`config.mk`:
```
export PLATFORM = asap7
export DESIGN_NAME = isqrt_seq
export DESIGN_NICKNAME = d
export VERILOG_FILES = /design/src/rtl/isqrt_seq.sv
export SDC_FILE = /design/constraint.sdc
export NUM_CORES = 1
export LEC_CHECK = 0
export BUFFER_PORTS_ARGS = -buffer_cell BUFx4_ASAP7_75t_R
export CAP_MARGIN = 30
export CELL_PAD_IN_SITES_DETAIL_PLACEMENT = 0
export CELL_PAD_IN_SITES_GLOBAL_PLACEMENT = 1
export CORE_UTILIZATION = 49
export CORNER = BC
export CTS_CLUSTER_DIAMETER = 15
export DETAILED_ROUTE_END_ITERATION = 16
export PLACE_DENSITY = 0.95
export SYNTH_ARGS = -nofsm -noshare
export SYNTH_HDL_FRONTEND = slang
export SYNTH_SLANG_ARGS = --single-unit
```
`constraint.sdc`:
```
# times in ps, capacitances in fF
create_clock -name clk -period 650 [get_ports clk]
set_clock_uncertainty 10 [all_clocks]
set_input_delay 130 -clock clk [delete_from_list [all_inputs] [get_ports clk]]
set_output_delay 130 -clock clk [all_outputs]
set_load 10 [all_outputs]
```
`src/rtl/isqrt_seq.sv`:
```
// isqrt_seq -- sequential integer square root (digit-by-digit, MSB first).
//
// Computes root = floor(sqrt(x)) and rem = x - root^2 for an unsigned
// WIDTH-bit operand, resolving BITS_PER_CYCLE root bits per clock, so one
// operation takes N = WIDTH/(2*BITS_PER_CYCLE) cycles in CALC.
//
// Ports:
//   clk        rising-edge clock
//   rst        asynchronous active-high reset
//   in_valid   operand x valid            in_ready   high only in IDLE
//   x          unsigned operand (WIDTH)
//   out_valid  result valid (DONE)        out_ready  downstream accepts result
//   root       square root (WIDTH/2)      rem        floor remainder (WIDTH/2+1)
//   exact      x is a perfect square      busy       high in CALC and DONE
//
// Optional feature macro: ISQRT_ROUND_EN
//   defined   : root is rounded to nearest (floor_root+1 when rem > floor_root),
//               saturating at all-ones; rem/exact still describe the floor result.
//   undefined : root is the floor root.
//
// States:
//   S_IDLE | waiting for an operand, in_ready high
//   S_CALC | iterating, BITS_PER_CYCLE root bits per cycle
//   S_DONE | result presented, waiting for out_ready

module isqrt_seq #(
    parameter int WIDTH          = 64,
    parameter int BITS_PER_CYCLE = 1
) (
    input  logic               clk,
    input  logic               rst,
    input  logic               in_valid,
    output logic               in_ready,
    input  logic [WIDTH-1:0]   x,
    output logic               out_valid,
    input  logic               out_ready,
    output logic [WIDTH/2-1:0] root,
    output logic [WIDTH/2:0]   rem,
    output logic               exact,
    output logic               busy
);

    localparam int H  = WIDTH / 2;
    localparam int N  = WIDTH / (2 * BITS_PER_CYCLE);
    localparam int CW = $clog2(N) + 1;

    localparam logic [CW-1:0] CNT_LAST = CW'(N - 1);
    localparam logic [CW-1:0] CNT_ONE  = CW'(1);
    localparam logic [H-1:0]  ROOT_ONE = H'(1);

    typedef enum logic [1:0] {
        S_IDLE = 2'd0,
        S_CALC = 2'd1,
        S_DONE = 2'd2
    } state_t;

    state_t state_q, state_d;

    logic [WIDTH-1:0] x_q, x_d;
    logic [H+1:0]     rem_part_q, rem_part_d;
    logic [H-1:0]     root_part_q, root_part_d;
    logic [CW-1:0]    cnt_q, cnt_d;
    logic [H-1:0]     root_q, root_d;
    logic [H:0]       rem_q, rem_d;
    logic             exact_q, exact_d;

    logic             last_iter;

    // One iteration: BITS_PER_CYCLE unrolled restoring steps. The working
    // remainder is H+2 bits so that (rem << 2 | pair) never overflows
    // before the trial subtraction.
    logic [H+1:0]     rem_w;
    logic [H+1:0]     trial_w;
    logic [H-1:0]     root_w;
    logic [WIDTH-1:0] xs_w;
    logic [H-1:0]     root_fin;

    always_comb begin
        rem_w   = rem_part_q;
        root_w  = root_part_q;
        xs_w    = x_q;
        trial_w = '0;
        for (int b = 0; b < BITS_PER_CYCLE; b++) begin
            rem_w   = {rem_w[H-1:0], xs_w[WIDTH-1 -: 2]};
            xs_w    = {xs_w[WIDTH-3:0], 2'b00};
            trial_w = {root_w, 2'b01};
            if (rem_w >= trial_w) begin
                rem_w  = rem_w - trial_w;
                root_w = {root_w[H-2:0], 1'b1};
            end else begin
                root_w = {root_w[H-2:0], 1'b0};
            end
        end
    end

`ifdef ISQRT_ROUND_EN
    // rem > root means x >= root^2 + root + 1, i.e. sqrt(x) > root + 0.5.
    always_comb begin
        root_fin = root_w;
        if ((rem_w[H:0] > {1'b0, root_w}) && (root_w != '1)) begin
            root_fin = root_w + ROOT_ONE;
        end
    end
`else
    assign root_fin = root_w;
`endif

    assign last_iter = (cnt_q == CNT_LAST);

    // State register
    always_ff @(posedge clk or posedge rst) begin
        if (rst) begin
            state_q <= S_IDLE;
        end else begin
            state_q <= state_d;
        end
    end

    // Next-state logic
    always_comb begin
        state_d = state_q;
        case (state_q)
            S_IDLE:  if (in_valid)  state_d = S_CALC;
            S_CALC:  if (last_iter) state_d = S_DONE;
            S_DONE:  if (out_ready) state_d = S_IDLE;
            default: state_d = S_IDLE;
        endcase
    end

    // Outputs decoded from the state register only
    always_comb begin
        in_ready  = (state_q == S_IDLE);
        out_valid = (state_q == S_DONE);
        busy      = (state_q == S_CALC) || (state_q == S_DONE);
    end

    // Datapath next-state
    always_comb begin
        x_d         = x_q;
        rem_part_d  = rem_part_q;
        root_part_d = root_part_q;
        cnt_d       = cnt_q;
        root_d      = root_q;
        rem_d       = rem_q;
        exact_d     = exact_q;
        case (state_q)
            S_IDLE: begin
                if (in_valid) begin
                    x_d         = x;
                    rem_part_d  = '0;
                    root_part_d = '0;
                    cnt_d       = '0;
                end
            end
            S_CALC: begin
                x_d         = xs_w;
                rem_part_d  = rem_w;
                root_part_d = root_w;
                cnt_d       = cnt_q + CNT_ONE;
                if (last_iter) begin
                    root_d  = root_fin;
                    rem_d   = rem_w[H:0];
                    exact_d = (rem_w == '0);
                end
            end
            default: ;
        endcase
    end

    always_ff @(posedge clk or posedge rst) begin
        if (rst) begin
            x_q         <= '0;
            rem_part_q  <= '0;
            root_part_q <= '0;
            cnt_q       <= '0;
            root_q      <= '0;
            rem_q       <= '0;
            exact_q     <= 1'b0;
        end else begin
            x_q         <= x_d;
            rem_part_q  <= rem_part_d;
            root_part_q <= root_part_d;
            cnt_q       <= cnt_d;
            root_q      <= root_d;
            rem_q       <= rem_d;
            exact_q     <= exact_d;
        end
    end

    assign root  = root_q;
    assign rem   = rem_q;
    assign exact = exact_q;

endmodule

```
==> results of run 1 <==
-- per-stage QoR --
stage | cell area, um2 | total power [mW] | util | setup slack, ps
2_1_floorplan | 189 | 3.63 | - | 128
3_3_place_gp | 201 | 3.96 | 0.555 | 228
3_5_place_dp | 201 | 3.98 | 0.558 | 226
4_1_cts | 208 | 4.43 | 0.577 | 180
5_1_grt | 208 | 4.58 | 0.577 | 169
6_report | 208 | 4.44 | 0.577 | 178
-- final cells by class --
cell class                 count  area share
multi-input combinational    811       0.436
clock buffer                  40      0.0335
sequential                   202       0.367
inverter                     128      0.0271
tie                          202      0.0424
timing repair buffer         145      0.0743
tap                          140      0.0196
-- sequential cells by signal, indices dropped and copies added, names as in the netlist --
signal       flops
x_q             64
rem             33
rem_part_q      32
root            32
root_part_q     32
cnt_q            6
state_q          2
exact            1
-- power groups by stage --
stage,Combinational (mW),Clock [mW],Sequential (mW)
after floorplan,2.68,0,0.942
after global placement,2.93,0,1.02
after detailed placement,2.96,0,1.03
after CTS,2.96,0.454,1.02
after global routing,3.08,0.468,1.03
final,2.98,0.450,1.02
-- routing by layer --
| metal | track usage | routed length (um) | up-vias |
|---|---|---|---|
| M7 | 0 | 0 | - |
| M6 | 0.00139 | 5 | 0 |
| M4 | 0.0285 | 460 | 100 |
| M5 | 0.0152 | 82 | 2 |
| M3 | 0.217 | 2000 | 908 |
| M2 | 0.243 | 1340 | 7100 |
| M1 | - | - | 4557 |
-- path summary, 6_finish.rpt --
kind                             from  slack, ps  endpoint  depth (start not counted)
setup / recovery           state_q[0]        178      busy                          4
hold reg to reg               x_q[31]         29   x_q[31]                          1
min in group asynchronous         rst         65  root[11]                          2
hold / removal                x_q[31]         29   x_q[31]                          1
setup reg to reg           state_q[0]        218   x_q[63]                          6
max in group asynchronous         rst        426  root[29]                          4
-- worst reg2reg max path, delay by kind of cell, from the launching register on --
family,cells,stage delay [ps]
AOI/OAI and AO/OA,2,124
buffers and inverters,3,159
DFF,1,45
and+or+nand+nor,1,79
-- cell usage after synthesis (2+ instances only) --
cell,instances,area share
AO31x2,3,0.0039
NAND2x1,124,0.060
AND4x1,8,0.0045
AO211x2,2,0.0026
OR2x2,12,0.0058
MAJx2,20,0.015
OAI21x1,9,0.0058
NOR2x1,19,0.0092
AOI21x1,69,0.045
AND5x1,3,0.0019
OAI22x1,35,0.028
OR3x1,15,0.0073
AOI221x1,3,0.0034
OA21x2,57,0.032
BUFx2,69,0.028
OA211x2,82,0.053
XOR2x2,10,0.0089
BUFx3,8,0.0039
AO221x1,7,0.0057
AND3x1,20,0.0097
INVx1,127,0.031
XNOR2x1,10,0.0097
BUFx4f,3,0.0019
AO22x1,6,0.0044
OR4x1,5,0.0028
AOI211x1,8,0.0078
OA31x2,2,0.0024
AO32x1,39,0.025
XNOR2x2,71,0.063
AND2x2,99,0.048
AO21x1,64,0.031
BUFx6f,10,0.0081
AND4x2,2,0.0013
DFFASRHQNx1,202,0.42
-- cells by family (layout without fill, tap and decap cells) --
kind of cell    Yosys count  count (layout)
fa+ha+maj                20              20
xor+xnor                 91              91
buf+inv                 218             313
simple gates            311             311
flops                   202             202
other cells               1             202
compound gates          389             389
==> results by group, run 1 <==
Timing
  – Slew @ Worst Pin: 238 ps
  – Fin. Hold Viols: 0
  – Fin crit share: 0.725
  – Setup tns final: 0 ps
  – Setup violations, final: 0
  – Max Transition Viols Final: 0
  – Worst hold slack: 28.6 ps
  – Fmax achieved: 2120 MHz
  – RSZ-0062 raised after global routing: false
  – Rel. slew slack: 0.257
  – Tmin final: 472 ps

CTS
  – TritonCTS clock tree: done
  – Reg clk slew, reported paths: 13 ps
  – Root Buffer: BUFx4
  – Clock buffer depth: 3
  – CTS Hold Buffers Added: 0
  – Post-CTS Setup Bufs: 0
  – H-tree depth: 1
  – Clock Latency Late Sink: 74 ps
  – Post-cts repair resize count: 0
  – Clock Sinks: 202
  – Total CTS buffers: 24

Routing
  – Vias: 12,700
  – Post-route ant nets: 0
  – Final WL: 3.89 mm
  – Drt drc: 0
  – Vias per cell: 7.59
  – Routed WL per cell: 2.33 um
  – TritonRoute pass-1 iters: 4
  – 1st-iter DRT viols: 461

Yosys
  – Cell Area, Synth: 181 um2
  – Simple-Gate Fraction of Synth Area: 0.154
  – Fraction of registers with async set/reset: 1.00
  – Average size of a mapped cell: 0.147 um2
  – Synth Warn #: 1
  – Sequential area share after synthesis: 0.424
  – Ys flop type: DFFASRHQNx1
  – Compound-Gate Fraction of Synth Area: 0.253
  – Largest family of logic cells by synthesized area: compound AO/OA/AOI/OAI gates
  – Seq cells post-synth: 202
  – Adder-Cell Fraction of Synth Area: 0.0145
  – Post-Syn Instances: 1,232
  – Xor/xnor share of the synthesized area: 0.0817
  – Cell variety after synth: 43

GRT
  – First-pass GRT wire length: 6.12 mm
  – Total congestion overflow: 0
  – Largest net degree at the start of global routing: 121
  – Gr usage total: 0.104
  – Vias in the first global route: 11,400

Die
  – DIE HEIGHT: 21.2 um
  – Rows: 70
  – Die ar.: 449 um2
  – I/O pins: 137
  – Core box area: 361 um2
  – Chip width: 21.2 um
  – Initial Util: 0.500

Setup path
  – Worst path slowest cell: INVx1
  – Critical path class: reg -> out
  – Crit-path max FO: 34
  – Critical path arrival: 332 ps
  – Endpoint class of the critical path: output port
  – WP data required: 510 ps
  – Startpoint types: flip-flop
  – Largest stage delay, worst path: 75 ps
  – CP top delay family: buffers and inverters
  – Critical-path cell list: INVx1, NAND2x2, NAND2x1, BUFx4
  – Bufs and invs on worst path: 2

Job
  – Maxcap violations: 0

Power and ir drop
  – Switching share of total power: 0.422
  – Logic pwr share: 0.670
  – Switching power: 1.88 mW
  – Int Pwr: 2.57 mW
  – Clk network pwr share: 0.101
  – Leakage: 107 nW
  – Peak VDD IR: 7.31 mV
  – Pwr Density: 21,300 nW/um2
  – Seq pwr share: 0.229

Place
  – Number of port buffers: 136
  – Dpl cells: 1,628
  – GP Congestion: 0.615
  – Post-DP HPWL: 2.84 mm

Min path
  – Min-Delay Path Class: reg -> reg

Layout
  – Commonest non-fill, non-tap cells in the layout: DFFASRHQNx1 (202), TIEHIx1 (202), BUFx4 (139)
  – Layout area overhead: 15.5%
  – Fraction of layout cells with a size suffix above 1: 0.365
  – Non-Filler Instances: 1,668
  – Fillers: 1,831
  – Area of the multi-input gates: 90.8 um2
  – Nets: 1,582
  – N_diodes: 0
  – Sequential cell area: 76.6 um2

Status
  – Outcome: complete, no violations
Power figures use the tool's default switching activity.
==> run 2, diff against run 1 <==
--- a/config.mk
+++ b/config.mk
@@ -9,11 +9,11 @@
 export CAP_MARGIN = 30
 export CELL_PAD_IN_SITES_DETAIL_PLACEMENT = 0
 export CELL_PAD_IN_SITES_GLOBAL_PLACEMENT = 1
-export CORE_UTILIZATION = 49
+export CORE_UTILIZATION = 44
 export CORNER = BC
 export CTS_CLUSTER_DIAMETER = 15
 export DETAILED_ROUTE_END_ITERATION = 16
-export PLACE_DENSITY = 0.95
+export PLACE_DENSITY = 0.9
 export SYNTH_ARGS = -nofsm -noshare
 export SYNTH_HDL_FRONTEND = slang
 export SYNTH_SLANG_ARGS = --single-unit
==> constraint.sdc (replaced) <==
# times in ps, capacitances in fF
create_clock -name clk -period 420 [get_ports clk]
set_clock_uncertainty 10 [all_clocks]
set_input_delay 84 -clock clk [delete_from_list [all_inputs] [get_ports clk]]
set_output_delay 84 -clock clk [all_outputs]
set_load 10 [all_outputs]
==> run 2 against run 1 <==
Effect of this change:
- final cell count up 1.8%
- critical path depth grew 8
- critical endpoint is now exact
- via count grew 1.3%
==> results by group, run 2 (synthesis gave the netlist of run 1 again) <==
CTS
  – Root Buffer: BUFx4
  – Clock buffer depth: 3 (unchanged)
  – Reg clk slew, reported paths: 13 ps (about the same)
  – Post-CTS Setup Bufs: 0 (unchanged)
  – TritonCTS clock tree: done
  – Clock Latency Late Sink: 75 ps (about the same)
  – Post-cts repair resize count: 0 (unchanged)
  – Clock Sinks: 202 (unchanged)
  – H-tree depth: 1 (unchanged)
  – Total CTS buffers: 24 (unchanged)
  – CTS Hold Buffers Added: 0 (unchanged)

Setup path
  – Endpoint class of the critical path: flip-flop
  – Crit. Startpoint: rem_part_q[10]
  – R2R Setup Slk: 23 ps (-195 ps)
  – CP endpoint: exact
  – Worst path slowest cell: DFFASRHQNx1
  – Largest stage delay, worst path: 59 ps (-16 ps)
  – Most used cell, CP: AND2x2
  – WP data required: 466 ps (-44 ps)
  – Critical path arrival: 443 ps (+111 ps)
  – Reg-to-Reg Start: rem_part_q[10]
  – R2r endpoint: exact
  – Critical path class: reg -> reg
  – Critical-path cell list: INVx1, AO22x2, AO32x1, AND2x2, OR4x1, OAI21x1, NAND2x2, AND2x2, XNOR2x2, AND5x1, AND4x1, AO31x2
  – Startpoint types: flip-flop
  – R2R depth: 12 (+6)
  – Crit-path max FO: 23 (-32%)

Die
  – Core box area: 404 um2 (+12%)
  – Chip width: 22.3 um (+5.0%)
  – Initial Util: 0.447 (-0.0523)
  – I/O pins: 137 (unchanged)
  – Rows: 74 (+5.7%)
  – DIE HEIGHT: 22.3 um (+5.0%)
  – Die ar.: 495 um2 (+10%)

Place
  – Post-place setup slack: 33.0 ps (-193 ps)
  – GP Congestion: 0.612 (-0.62%)
  – Post-DP HPWL: 2.92 mm (+2.9%)
  – Number of port buffers: 136 (unchanged)
  – Placed Area: 203 um2 (+0.70%)

Timing
  – Fin worst setup slack: 23.3 ps (-155 ps)
  – Rel. slew slack: 0.160 (-0.0974)
  – Fin. Hold Viols: 0 (unchanged)
  – RSZ-0062 raised after global routing: false
  – Slew @ Worst Pin: 269 ps (+31.2 ps)
  – Tmin final: 397 ps
  – Fmax achieved: 2520 MHz
  – Setup tns final: 0 ps (unchanged)
  – Worst hold slack: 7.77 ps (-20.8 ps)
  – Fin crit share: 0.945
  – Setup violations, final: 0 (unchanged)
  – Max Transition Viols Final: 0 (unchanged)

Power and ir drop
  – Peak VDD IR: 10.0 mV (+37%)
  – Seq pwr share: 0.221 (-0.008)
  – Logic pwr share: 0.676 (+0.006)
  – Switching power: 2.91 mW (+55%)
  – Switching share of total power: 0.421 (-0.00113)
  – Clk network pwr share: 0.103 (+0.002)
  – Int Pwr: 4.00 mW (+56%)
  – Pwr Density: 32,900 nW/um2 (+54%)
  – Leakage: 110 nW (+2.0%)

Routing
  – Routed WL per cell: 2.35 um (+0.81%)
  – Post-route ant nets: 0 (unchanged)
  – Final WL: 3.99 mm (+2.6%)
  – Vias per cell: 7.56 (-0.46%)
  – 1st-iter DRT viols: 347 (-25%)
  – TritonRoute pass-1 iters: 4 (unchanged)
  – Drt drc: 0 (unchanged)
  – Vias: 12,800 (+1.3%)

GRT
  – First-pass GRT wire length: 6.21 mm (+1.5%)
  – Total congestion overflow: 0 (unchanged)
  – Gr usage total: 0.0951 (-0.00839)
  – Vias in the first global route: 11,500 (+0.68%)
  – Largest net degree at the start of global routing: 126 (+4.1%)

Layout
  – Fin area: 210 um2 (+0.83%)
  – Max FFs per register: 64 (unchanged)
  – Layout area overhead: 16.4%
  – Commonest non-fill, non-tap cells in the layout: DFFASRHQNx1 (202), TIEHIx1 (202), BUFx4 (139)
  – N_diodes: 0 (unchanged)
  – Fraction of layout cells with a size suffix above 1: 0.374 (+0.00902)
  – Fin util: 0.521 (-0.0561)
  – Sequential cell area: 76.6 um2 (unchanged)
  – Area of the multi-input gates: 90.8 um2 (unchanged)
  – Fillers: 2,038 (+11%)
  – Nets: 1,600 (+1.1%)
  – Top reg by flops: x_q

Min path
  – Min-Delay Path Class: in -> async

Status
  – Outcome: complete, no violations

Job
  – Maxcap violations: 0 (unchanged)
run 2: cell types whose count changed in the layout (fill, tap and decap cells not counted), sizes merged:
| cell | previous run | this run |
|---|---|---|
| BUF | 185 | 205 |
| INV | 128 | 130 |
run 2: metal layers:
metal / vias up / wire length, um / track usage
M1: 4601 / - / -
M2: 7252 / 1410 / 0.219
M3: 862 / 2030 / 0.200
M4: 120 / 446 / 0.0284
M5: 0 / 100 / 0.0154
M6: 0 / 0 / 0
M7: - / 0 / 0
run 2: how the worst min path moves through the flow:
| stage | slack [ps] | cells past startpoint | endpoint |
|---|---|---|---|
| 6_report | 8 | 2 | root[11] |
| 5_1_grt | 3 | 2 | state_q[1] |
| 4_1_cts | 5 | 2 | state_q[1] |
| 3_5_place_dp | 29 | 1 | x_q[12] |
| 3_3_place_gp | 28 | 1 | x_q[19] |
| 2_1_floorplan | 27 | 1 | x_q[10] |
run 2: stage by stage:
stage                     std cells  power (mW)
final                          1698        6.91
after global routing           1698        7.12
after CTS                      1698        6.89
after detailed placement       1654        6.18
after global placement         1654        6.14
after floorplan                1433        5.61
run 2: layout make-up:
cell class              count  area share
well taps                 148      0.0205
inverters                 128      0.0269
multi-input cells         811       0.432
tie cells                 202      0.0420
repair buffers            163      0.0792
flip-flops and latches    202       0.364
clock inverters             2    0.000694
clock buffers              42      0.0341
run 2: critical path: cells and delay by family, from the launching register on:
family / cells / cell delay [ps]
AOI/OAI and AO/OA: 4 / 93
xor gates and xnor gates: 1 / 24
and+or+nand+nor: 6 / 164
buffers and inverters: 1 / 25
DFF: 1 / 59
run 2: power by group through the flow:
| stage | clock [mW] | sequential (mW) | combinational [mW] |
|---|---|---|---|
| after global routing | 0.743 | 1.55 | 4.83 |
| after global placement | 0 | 1.54 | 4.61 |
| after CTS | 0.719 | 1.53 | 4.65 |
| after floorplan | 0 | 1.45 | 4.15 |
| after detailed placement | 0 | 1.54 | 4.64 |
| final | 0.711 | 1.53 | 4.67 |
==> run 3, diff against run 2 <==
--- a/config.mk
+++ b/config.mk
@@ -5,7 +5,7 @@
 export SDC_FILE = /design/constraint.sdc
 export NUM_CORES = 1
 export LEC_CHECK = 0
-export BUFFER_PORTS_ARGS = -buffer_cell BUFx4_ASAP7_75t_R
+export BUFFER_PORTS_ARGS = -buffer_cell BUFx2_ASAP7_75t_R
 export CAP_MARGIN = 30
 export CELL_PAD_IN_SITES_DETAIL_PLACEMENT = 0
 export CELL_PAD_IN_SITES_GLOBAL_PLACEMENT = 1
==> run 3 against run 2 <==
Effect of this change:
- register-to-register slack improved by 5 ps
- flip-flop and latch count did not move
- global-route usage barely moved
- clock power fell by 7.0%
- die area did not move
- the run now ends with max-slew violations unresolved
- setup slack improved by 5.5 ps
- fmax rose by 1.4%
- critical path depth did not move
==> results by group, run 3 (synthesis gave the netlist of run 1 again) <==
Place
  – GP Congestion: 0.607 (-0.82%)
  – Post-place setup slack: 32.7 ps (-0.310 ps)
  – Dpl cells: 1,658 (+0.24%)
  – Post-DP HPWL: 2.97 mm (+1.8%)
  – Number of port buffers: 136 (unchanged)

Timing
  – Fin crit share: 0.932 (-0.0131)
  – Rel. slew slack: -0.205 (-0.365)
  – Tmin final: 391 ps (-5.48 ps)
  – Slew @ Worst Pin: 386 ps (+117 ps)
  – Max Transition Viols Final: 71 (+71)
  – Fin. Hold Viols: 0 (unchanged)
  – Fin worst setup slack: 28.7 ps (+5.48 ps)
  – Setup tns final: 0 ps (unchanged)
  – Setup violations, final: 0 (unchanged)
  – Fmax achieved: 2560 MHz (+1.4%)
  – RSZ-0062 raised after global routing: false

Routing
  – Vias: 12,800 (-0.56%)
  – TritonRoute pass-1 iters: 4 (unchanged)
  – Post-route ant nets: 0 (unchanged)
  – Routed WL per cell: 2.36 um (+0.12%)
  – Drt drc: 0 (unchanged)
  – Vias per cell: 7.49 (-0.91%)
  – Final WL: 4.01 mm (+0.48%)
  – 1st-iter DRT viols: 460 (+33%)

GRT
  – Total congestion overflow: 0 (unchanged)
  – First-pass GRT wire length: 6.23 mm (+0.32%)
  – Largest net degree at the start of global routing: 127 (+0.79%)
  – Gr usage total: 0.0955 (+0.000402)
  – Vias in the first global route: 11,400 (-0.98%)

CTS
  – Post-cts repair resize count: 0 (unchanged)
  – H-tree depth: 1 (unchanged)
  – Clock Latency Late Sink: 74 ps (about the same)
  – CTS Hold Buffers Added: 0 (unchanged)
  – Clock buffer depth: 3 (unchanged)
  – Root Buffer: BUFx4
  – Total CTS buffers: 25 (+4.2%)
  – Reg clk slew, reported paths: 12 ps (about the same)
  – TritonCTS clock tree: done
  – Clock Sinks: 202 (unchanged)
  – Post-CTS Setup Bufs: 0 (unchanged)

Layout
  – Max FFs per register: 64 (unchanged)
  – Sequential cell area: 76.6 um2 (unchanged)
  – Fillers: 2,036 (-0.098%)
  – Layout area overhead: 14.1%
  – N_diodes: 0 (unchanged)
  – Fraction of layout cells with a size suffix above 1: 0.376 (+0.00242)
  – Nets: 1,605 (+0.31%)
  – Non-Filler Instances: 1,704 (+0.35%)
  – Area of the multi-input gates: 90.8 um2 (unchanged)
  – Commonest non-fill, non-tap cells in the layout: DFFASRHQNx1 (202), TIEHIx1 (202), BUFx2 (143)
  – Top reg by flops: x_q

Status
  – Outcome: finished with violations
  – Failing checks: max-slew violations

Die
  – Rows: 74 (unchanged)
  – Initial Util: 0.447 (unchanged)
  – Core box area: 404 um2 (unchanged)
  – Die ar.: 495 um2 (unchanged)
  – Chip width: 22.3 um (unchanged)
  – I/O pins: 137 (unchanged)
  – DIE HEIGHT: 22.3 um (unchanged)

Power and ir drop
  – Peak VDD IR: 9.80 mV (-2.2%)
  – Leakage: 105 nW (-4.2%)
  – Pwr Density: 33,100 nW/um2 (+0.64%)

Setup path
  – Critical path class: reg -> reg
  – Endpoint class of the critical path: flip-flop
  – Startpoint types: flip-flop
  – Crit-path max FO: 23 (unchanged)
  – Critical path arrival: 441 ps (about the same)
  – WP data required: 470 ps (+4 ps)

Job
  – Maxcap violations: 0 (unchanged)

Min path
  – Min-Delay Path Class: in -> reg
-- run 3: cell types whose count changed in the layout (fill, tap and decap cells not counted) --
cell,previous run,this run
BUFx4,139,3
BUFx2,4,143
BUFx3,20,24
INVx3,2,4
BUFx12,3,1
BUFx24,1,0
-- run 3: critical path, stage by stage (launching register included) --
cell	delay, ps
DFFASRHQNx1	58
INVx1	24
AO22x2	24
AO32x1	28
AND2x2	18
OR4x1	32
OAI21x1	25
NAND2x2	34
AND2x2	30
XNOR2x2	21
AND5x1	27
AND4x1	25
AO31x2	16
-- run 3: through the flow --
| step | hold WS [ps] | power [mW] | util | instance area [um2] |
|---|---|---|---|---|
| 5_1_grt | 0.441 | 7.01 | 0.511 | 206 |
| 3_5_place_dp | 28.5 | 6.11 | 0.494 | 199 |
| 2_1_floorplan | 27.2 | 5.61 | - | 189 |
| 6_report | 5.80 | 6.82 | 0.511 | 206 |
| 4_1_cts | 2.58 | 6.78 | 0.511 | 206 |
| 3_3_place_gp | 28.3 | 6.07 | 0.494 | 199 |
-- run 3: final timing paths --
kind,start,end,slack (ps),depth (start not counted)
worst max register to register,rem_part_q[10],exact,29,12
worst min-delay path,out_ready,state_q[1],6,2
max in group asynchronous,rst,root[15],288,3
worst max-delay path,rem_part_q[10],exact,29,12
min in group asynchronous,rst,rem[9],21,2
worst min register to register,x_q[12],x_q[12],29,1
-- run 3: layer usage --
metal,part of all wire,routed length (um),global-route usage,vias to the layer above
M3,0.51,2050,0.200,853
M5,0.025,102,0.0178,0
M4,0.10,421,0.0217,104
M1,-,-,-,4609
M7,0,0,0,-
M2,0.36,1440,0.225,7197
M6,0,0,0,0
-- run 3: layout make-up --
class,count,share of cell area
multi-input cells,811,0.441
flip-flops and latches,202,0.372
inverters,128,0.0275
tie cells,202,0.0429
well taps,148,0.0209
clock inverters,4,0.00142
clock buffers,42,0.0314
repair buffers,167,0.0633
-- run 3: where the power goes --
group          internal (mW)  total [mW]  switching, mW
Sequential              1.20        1.53          0.325
Clock                  0.391       0.661          0.271
Combinational           2.31        4.63           2.32
